==> config.mk <==
export PLATFORM = asap7
export DESIGN_NAME = banco_wr_arbiter
export DESIGN_NICKNAME = d
export VERILOG_FILES = /design/src/rtl/banco_wr_arbiter.sv
export SDC_FILE = /design/constraint.sdc
export NUM_CORES = 1
export LEC_CHECK = 0
export BUFFER_PORTS_ARGS = -buffer_cell BUFx4_ASAP7_75t_R
export CORE_ASPECT_RATIO = 0.7
export CORE_MARGIN = 1
export CORE_UTILIZATION = 57
export CORNER = TC
export CTS_CLUSTER_DIAMETER = 10
export DETAILED_ROUTE_END_ITERATION = 7
export PLACE_DENSITY = 0.86
export SETUP_SLACK_MARGIN = 2.0
export SYNTH_ARGS = -nofsm -noshare
export SYNTH_HDL_FRONTEND = slang
export SYNTH_SLANG_ARGS = --single-unit
export TNS_END_PERCENT = 10
==> constraint.sdc <==
# times in ps, capacitances in fF
create_clock -name clk -period 871 [get_ports clk]
set_clock_uncertainty 5 [all_clocks]
set_input_delay 87.1 -clock clk [delete_from_list [all_inputs] [get_ports clk]]
set_output_delay 87.1 -clock clk [all_outputs]
set_load 2 [all_outputs]
==> src/rtl/banco_wr_arbiter.sv <==
// ----------------------------------------------------------------------------
// banco_wr_arbiter
//
// Shares the single write port of the register bank (addrW/datW/RegWrite)
// between NREQ requesters and adds a clear sequencer that sweeps every bank
// address, writing CLR_VAL to each one. All bank-facing outputs are
// registered, so the write port never glitches.
//
// Handshake (valid/ready): req[i] is "valid" and is held with its address and
// data slices until gnt[i] pulses for one cycle. The gnt pulse coincides with
// the bank write of that requester's data; the requester drops (or renews)
// req on the following cycle. At most one grant is issued per cycle, so
// back-to-back writes from different requesters are possible.
//
// Ports:
//   clk        in   clock, rising edge
//   rst        in   asynchronous reset, active low
//   req        in   [NREQ]            write request per requester
//   req_addr   in   [NREQ*BIT_ADDR]   requester i address at [i*BIT_ADDR +: BIT_ADDR]
//   req_dat    in   [NREQ*BIT_DATO]   requester i data at [i*BIT_DATO +: BIT_DATO]
//   gnt        out  [NREQ]            one-hot, one-cycle grant pulse
//   clr_start  in   clear sweep request pulse (ignored while sweeping)
//   busy       out  high while the clear sweep writes the bank
//   clr_done   out  one-cycle pulse after the last clear write
//   addrW      out  [BIT_ADDR]        bank write address
//   datW       out  [BIT_DATO]        bank write data
//   RegWrite   out  bank write enable
//   dbg_state  out  FSM state for observation (1 = CLEAR, 0 = IDLE)
//
// Build option:
//   BANCO_ARB_FIXED_PRIO_EN  when defined, the lowest asserted requester index
//                            always wins and the round-robin pointer is frozen.
//                            Undefined (default): round-robin arbitration.
// ----------------------------------------------------------------------------
module banco_wr_arbiter #(
    parameter int                  BIT_ADDR = 8,
    parameter int                  BIT_DATO = 4,
    parameter int                  NREQ     = 2,
    parameter logic [BIT_DATO-1:0] CLR_VAL  = '0
) (
    input  logic                     clk,
    input  logic                     rst,
    input  logic [NREQ-1:0]          req,
    input  logic [NREQ*BIT_ADDR-1:0] req_addr,
    input  logic [NREQ*BIT_DATO-1:0] req_dat,
    output logic [NREQ-1:0]          gnt,
    input  logic                     clr_start,
    output logic                     busy,
    output logic                     clr_done,
    output logic [BIT_ADDR-1:0]      addrW,
    output logic [BIT_DATO-1:0]      datW,
    output logic                     RegWrite,
    output logic                     dbg_state
);

    localparam int LW = (NREQ > 1) ? $clog2(NREQ) : 1;

    // Terminal sweep count NREG-1; cnt carries one extra bit so this compare
    // never sees a wrapped value.
    localparam logic [BIT_ADDR:0] CNT_LAST = {1'b0, {BIT_ADDR{1'b1}}};
    localparam logic [LW-1:0]     LAST_RST = LW'(NREQ - 1);

    typedef enum logic {
        S_IDLE  = 1'b0,
        S_CLEAR = 1'b1
    } state_t;

    state_t                state_q, state_d;
    logic [BIT_ADDR:0]     cnt_q, cnt_d;
    logic [LW-1:0]         last_q, last_d;

    logic [NREQ-1:0]       gnt_q, gnt_d;
    logic                  we_q, we_d;
    logic [BIT_ADDR-1:0]   addr_q, addr_d;
    logic [BIT_DATO-1:0]   dat_q, dat_d;
    logic                  busy_q, busy_d;
    logic                  done_q, done_d;

    // Arbitration result for the current cycle.
    logic                  win_found;
    logic [LW-1:0]         win_idx;
    logic [LW-1:0]         cand;
    logic [BIT_ADDR-1:0]   win_addr;
    logic [BIT_DATO-1:0]   win_dat;

    // ------------------------------------------------------------------
    // Arbiter: scan candidates in descending priority order so the last
    // hit is the highest-priority requester.
    // ------------------------------------------------------------------
    always_comb begin
        win_found = 1'b0;
        win_idx   = '0;
        cand      = '0;
`ifdef BANCO_ARB_FIXED_PRIO_EN
        for (int i = NREQ - 1; i >= 0; i--) begin
            cand = LW'(i);
            if (req[cand]) begin
                win_found = 1'b1;
                win_idx   = cand;
            end
        end
`else
        // Priority order is last+1, last+2, ..., last (mod NREQ).
        for (int off = NREQ; off >= 1; off--) begin
            cand = LW'((int'(last_q) + off) % NREQ);
            if (req[cand]) begin
                win_found = 1'b1;
                win_idx   = cand;
            end
        end
`endif
    end

    // Constant-base slice selection keeps the mux free of variable part-selects.
    always_comb begin
        win_addr = '0;
        win_dat  = '0;
        for (int i = 0; i < NREQ; i++) begin
            if (LW'(i) == win_idx) begin
                win_addr = req_addr[i*BIT_ADDR +: BIT_ADDR];
                win_dat  = req_dat[i*BIT_DATO +: BIT_DATO];
            end
        end
    end

    // ------------------------------------------------------------------
    // FSM process 1: state and output registers.
    // ------------------------------------------------------------------
    always_ff @(posedge clk or negedge rst) begin
        if (!rst) begin
            state_q <= S_IDLE;
            cnt_q   <= '0;
            last_q  <= LAST_RST;
            gnt_q   <= '0;
            we_q    <= 1'b0;
            addr_q  <= '0;
            dat_q   <= '0;
            busy_q  <= 1'b0;
            done_q  <= 1'b0;
        end else begin
            state_q <= state_d;
            cnt_q   <= cnt_d;
            last_q  <= last_d;
            gnt_q   <= gnt_d;
            we_q    <= we_d;
            addr_q  <= addr_d;
            dat_q   <= dat_d;
            busy_q  <= busy_d;
            done_q  <= done_d;
        end
    end

    // ------------------------------------------------------------------
    // FSM process 2: next state and sweep counter. cnt holds the address
    // being written by the sweep in the current cycle.
    // ------------------------------------------------------------------
    always_comb begin
        state_d = state_q;
        cnt_d   = cnt_q;
        unique case (state_q)
            S_IDLE: begin
                if (clr_start) begin
                    state_d = S_CLEAR;
                    cnt_d   = '0;
                end
            end
            S_CLEAR: begin
                if (cnt_q == CNT_LAST) begin
                    state_d = S_IDLE;
                end else begin
                    cnt_d = cnt_q + 1'b1;
                end
            end
            default: begin
                state_d = S_IDLE;
            end
        endcase
    end

    // ------------------------------------------------------------------
    // FSM process 3: next values of the registered outputs. A sweep write
    // takes the port whenever the next state is CLEAR; otherwise the
    // arbiter may grant, including on the edge that ends the sweep.
    // ------------------------------------------------------------------
    always_comb begin
        gnt_d  = '0;
        we_d   = 1'b0;
        addr_d = addr_q;
        dat_d  = dat_q;
        busy_d = 1'b0;
        last_d = last_q;
        done_d = (state_q == S_CLEAR) && (state_d == S_IDLE);

        if (state_d == S_CLEAR) begin
            we_d   = 1'b1;
            addr_d = cnt_d[BIT_ADDR-1:0];
            dat_d  = CLR_VAL;
            busy_d = 1'b1;
        end else if (win_found) begin
            gnt_d[win_idx] = 1'b1;
            we_d           = 1'b1;
            addr_d         = win_addr;
            dat_d          = win_dat;
`ifndef BANCO_ARB_FIXED_PRIO_EN
            last_d         = win_idx;
`endif
        end
    end

    assign gnt       = gnt_q;
    assign RegWrite  = we_q;
    assign addrW     = addr_q;
    assign datW      = dat_q;
    assign busy      = busy_q;
    assign clr_done  = done_q;
    assign dbg_state = (state_q == S_CLEAR);

endmodule

==> Word level (Yosys, flattened, before mapping) <==
Cells that the tools add are included.
{ "word_totals": {"regBits": 28, "out_inout_bits": 18} }
{ "classes": {"n_addsub": 3, "n_lt_le_gt_ge": 4, "eq_ne": 3, "mux": 27, "bitwise": 2, "reduce_logical": 5} }
{ "op_table": {"columns": ["operator", "n"], "rows": [
  ["8-bit 2-to-1 mux", 3],
  ["9-bit 2-to-1 mux", 2],
  ["9-bit one-hot mux with 2 select lines", 1],
  ["1-bit 2-to-1 mux", 14],
  ["4-bit 2-to-1 mux", 3],
  ["9-bit by 1-bit adder with 9-bit output (second input constant)", 1],
  ["9-bit by 8-bit equality test with 1-bit output (second input constant)", 1],
  ["1-bit by 2-bit < comparator with 1-bit output (second input constant)", 3],
  ["2-bit 2-to-1 mux", 2],
  ["2-bit != test (second input constant)", 2],
  ["2-bit AND reduction", 2],
  ["1-bit adder (second input constant)", 2],
  ["1-bit logical AND", 2],
  ["1-bit NOT", 2],
  ["1-bit one-hot mux with 2 select lines", 1],
  ["2-bit nonzero test", 1],
  ["1-bit demux with 1-bit select", 1],
  ["1-bit greater-or-equal comparator (second input constant)", 1]
]} }

==> Depth between registers and ports, before layout <==
{ "logic_depth": {"depth_word": 11, "mapped_depth": 6, "depth_no_buf": 5} }

==> Least setup slack after synthesis <==
No wires, ideal clock.
{ "synth_timing": {"path_type": "flip-flop to flip-flop", "startpoint": "register cnt_q[0]", "endpoint": "register addr_q[0], in the netlist addrW[0]", "setup_ps": 28.5, "arrival_ps": 264.3, "required_time_ps": 837.5, "slack_ps": 573.2, "stages_incl_launch_ff": 7, "synth_period_minus_slack_ps": 297.8, "path_cell_list": "DFFASRHQNx1 BUFx6f OR4x2 OR4x1 BUFx6f AO222x2 AOI22x1"} }
{ "synth_via": {"elab_chain_len": 4, "elab_cells_between_ends": 9} }
{ "synth_rtl": {"columns": ["item", "line_no", "source"], "rows": [
  ["from (decl)", "69", "logic [BIT_ADDR:0] cnt_q, cnt_d;"],
  ["from (signal assigned)", "142", "cnt_q <= cnt_d;"],
  ["9-bit by 1-bit adder with 9-bit output or 9-bit by 8-bit equality test with 1-bit output (tied branches)", "171, 168", null],
  ["9-bit 2-to-1 mux or 1-bit 2-to-1 mux (tied branches)", "168", "if (cnt_q == CNT_LAST) begin"],
  ["9-bit one-hot mux with 2 select lines or 1-bit one-hot mux with 2 select lines (tied branches)", "160", "unique case (state_q)"],
  ["8-bit 2-to-1 mux or 2-bit nonzero test (tied branches)", null, null],
  ["to (signal assigned)", "146", "addr_q <= addr_d;"],
  ["to (decl)", "74", "logic [BIT_ADDR-1:0] addr_q, addr_d;"]
]} }
Parallel ways exist; a longest one is shown, timed or not. The select of a mux whose other input is x is not followed.
A chain may end at the register's enable or synchronous reset.

==> Final worst setup path <==
{ "layout_timing": {"startpoint": "register cnt_q[0]", "endpoint": "register dat_q[0], in the netlist datW[0]"} }
{ "layout_via": {"elab_chain_len": 4, "elab_cells_between_ends": 5} }
{ "layout_rtl": {"columns": ["item", "line_no", "source"], "rows": [
  ["9-bit by 8-bit equality test with 1-bit output (*)", "168", null],
  ["1-bit 2-to-1 mux (*)", "168", null],
  ["1-bit one-hot mux with 2 select lines (*)", "160", null],
  ["4-bit 2-to-1 mux or 2-bit nonzero test (tied branches)", null, null],
  ["to (signal assigned)", "147", "dat_q <= dat_d;"],
  ["to (decl)", "75", "logic [BIT_DATO-1:0] dat_q, dat_d;"]
]} }
Mark *: on every way between the ends. The rest lies on a longest branch, timed or not.

==> Flow_metrics.wiki <==
{| class="wikitable"
! Metric !! Value
|-
| Placeable core area || 38.5 sq um
|-
| Cell Count, Final, Fillers Out || 269
|-
| Result of the run || complete, no violations
|-
| Cell taking the most area after synthesis || DFFASRHQNx1_ASAP7_75t_R
|-
| Maximum number of pins on one net before global-route repair || 28
|-
| Peak clock frequency supported by timing || 2.69 GHz
|-
| CP Launch Type || register
|-
| Drt first-iter violations || 35
|-
| Actual slew at the worst max-slew pin || 115 ps
|-
| Fin Setup TNS || 0 ps
|-
| ANT nets after route || 0
|-
| Netlist Area Pre-Place || 22.9 sq um
|-
| Number of CTS-inserted buffers || 3
|-
| Arrival time worst endpoint || 406 ps
|-
| CTS tree || built
|-
| Hold WC Path Type || input pin to asynchronous set/reset pin
|-
| M2 Wirelength || 158 um
|-
| Detailed-routed wire length on M4 || 54 um
|-
| Max-capacitance violation count || 0
|-
| Htree depth || 1
|-
| Number of logic stages on the critical path including buffering || 4
|-
| Critical path's slowest cell || DFFASRHQNx1_ASAP7_75t_R
|-
| Half-perimeter wire length after placement || 391 um
|-
| Power per unit of standard cell area || 5050 mW/mm^2
|-
| Clock-pin slew reported for the worst setup and hold paths after clock tree synthesis || 46 ps
|-
| Sum of routed wire length over all layers || 481 um
|-
| Ordered list of cells on the worst path || OR4x2 -> OR4x1 -> AOI21x1 -> AO22x2
|-
| RSZ-0062 raised after global routing || no
|-
| Length of routed M3 wiring || 241 um
|-
| Share of the clock period used by the worst path || 0.427
|-
| Overflow left after global routing || 0
|-
| Post-layout nets || 261
|-
| Post-synthesis sequential area ratio || 0.447
|-
| Fraction of post-synthesis cell area in the top cell type by area || 0.447
|-
| Buffer cell driving the clock tree root || BUFx2_ASAP7_75t_R
|-
| Placed Instances || 265
|-
| Worst Reg2Reg Path Length in Cells || 4
|-
| DRC Markers || 0
|-
| Least setup slack across all paths after layout || 499 ps
|-
| Storage cell area || 10.2 sq um
|-
| Post-DR wirelength/cell || 1.79 um
|-
| Weighted congestion reported at the end of routability-driven placement || 0.544
|-
| Die area || 70.0 sq um
|-
| Top FF cell, synth || DFFASRHQNx1_ASAP7_75t_R
|-
| Starting Density || 0.595
|-
| Worst hold slack || 28.3 ps
|-
| Clock Path Buffers || 2
|-
| Top post-synthesis cells by area || DFFASRHQNx1_ASAP7_75t_R 45%, INVx1_ASAP7_75t_R 7.3%, OAI21x1_ASAP7_75t_R 5.1%
|-
| Distinct cell type count after synthesis || 29
|-
| Top delay family on crit path || simple AND/OR/NAND/NOR gates
|-
| Worst vdd rail ir drop || 0.00178 V
|-
| Critical path data required time || 905 ps
|-
| Post-CTS setup repair buffer count || 0
|-
| Fraction of layout cells with a size suffix above 1 || 0.381
|-
| Total global routing track utilization || 0.0907
|-
| Static Leak || 21.8 nW
|-
| Count of inserted antenna diode cells || 0
|-
| Post-synthesis async set-or-reset flop share || 1.00
|-
| Headroom to the max-slew limit || 0.639
|-
| Number of placement rows || 19
|-
| Critical path class || register to register
|-
| PortBufs || 46
|-
| Mean instance size in the synthesized netlist || 0.139 sq um
|-
| Avg Vias per Cell || 6.61
|-
| Detailed-routing iteration count for the pre-antenna-repair pass || 2
|-
| Endpoint class of the critical path || register
|-
| Min cycle time layout || 372 ps
|-
| First-pass GRT wire length || 798 um
|-
| Via count of the first global-routing pass || 1753
|-
| Final setup violation count || 0
|-
| Area growth from synthesis to final layout || 27.6%
|-
| Hold-fix buffers, CTS || 0
|-
| Sink count of the clock tree || 27
|-
| Total of flip-flops plus latches after synthesis || 27
|-
| Die height || 7.31 um
|-
| Post-Place Worst Slack || 503 ps
|-
| Top-level port count || 47
|-
| Width of the die || 9.58 um
|-
| Final hold violation count || 0
|-
| Clock latency of the later-clocked register in the worst-skew pair || 54 ps
|-
| Via count || 1779
|-
| Synth warnings || 1
|-
| Area of the multi-input gates || 9.94 sq um
|-
| Synthesized instance count || 165
|-
| Resize count post-CTS || 0
|-
| Count of buffering cells on the critical path with inverters included || 0
|-
| Fill cell instance count of the final layout || 182
|-
| Critical path's largest stage delay || 95 ps
|-
| CP max FO || 12
|-
| Max-slew violation count || 0
|}
## per-layer routing
layer / vias to the layer above / share of wire / GRT usage
M4: 32 / 0.11 / 0.0325
M6: 0 / 0 / 0
M2: 950 / 0.33 / 0.193
M1: 663 / - / -
M7: - / 0 / 0
M3: 134 / 0.50 / 0.187
M5: 0 / 0.054 / 0.0324
## cells by family (layout without fill, tap and decap cells)
| logic type | after synthesis | count (layout) | share of synthesized area |
|---|---|---|---|
| buffers and inverters | 50 | 90 | 0.118 |
| AO/OA/AOI/OAI | 50 | 50 | 0.283 |
| other | 1 | 27 | 0.00191 |
| flip-flops | 27 | 27 | 0.447 |
| XOR/XNOR | 1 | 1 | 0.00700 |
| AND/OR/NAND/NOR | 36 | 36 | 0.144 |
## sequential cells by signal, summed over array words and instances, names as in the netlist
name	count
busy	1
RegWrite	1
gnt	2
clr_done	1
addrW	8
last_q	1
cnt_q	9
datW	4
## cells in the mapped netlist, drive strengths merged, types with 2 or more instances
master / count
OR2: 4
NOR2: 4
AND2: 6
AO21: 6
AO22: 4
AOI21: 5
AOI22: 6
OR4: 4
AND3: 4
AO221: 2
OA211: 7
BUF: 10
DFFASRHQN: 27
OA21: 2
OAI21: 10
NAND2: 5
INV: 40
AO222: 6
OR3: 7
## cells in the final DEF (no fill, tap or decap), types with 7 or more instances in the layout
cell / count
OR3x1_ASAP7_75t_R: 7
INVx1_ASAP7_75t_R: 38
DFFASRHQNx1_ASAP7_75t_R: 27
BUFx4_ASAP7_75t_R: 46
TIEHIx1_ASAP7_75t_R: 27
OA211x2_ASAP7_75t_R: 7
OAI21x1_ASAP7_75t_R: 10
## through the flow
step | power [mW] | area [sq um] | utilization
2_1_floorplan | 0.117 | 24.1 | -
3_3_place_gp | 0.132 | 28.9 | 0.752
3_5_place_dp | 0.133 | 28.9 | 0.752
4_1_cts | 0.148 | 29.2 | 0.760
5_1_grt | 0.153 | 29.2 | 0.760
6_report | 0.148 | 29.2 | 0.760
## report_power, final
part	leakage (nW)	switching, mW	internal (mW)
Clock	0.307	0.0117	0.00418
Sequential	4.59	0.0153	0.0485
Combinational	16.9	0.0308	0.0374
## final timing paths
check | start | to | slack, ps
min in group clk | clr_start | cnt_q[7]$_DFF_PN0_ | 49
worst max-delay path | cnt_q[0]$_DFF_PN0_ | datW[0]$_DFFE_PN0P_ | 499
max in group asynchronous | rst | last_q$_DFFE_PN1P_ | 785
worst max register to register | cnt_q[0]$_DFF_PN0_ | datW[0]$_DFFE_PN0P_ | 499
worst min-delay path | rst | datW[1]$_DFFE_PN0P_ | 28
worst min register to register | addrW[3]$_DFFE_PN0P_ | addrW[3]$_DFFE_PN0P_ | 50
## cell type report
| type | instances | area share |
|---|---|---|
| Timing Repair Buffer | 46 | 0.161 |
| Tie cell | 27 | 0.0404 |
| Sequential cell | 27 | 0.350 |
| Inverter | 40 | 0.0608 |
| Clock inverter | 1 | 0.00299 |
| Clock buffer | 3 | 0.00748 |
| Multi-Input combinational cell | 87 | 0.340 |
| Tap cell | 38 | 0.0379 |
Note: power is estimated with default switching activity, not from simulation.
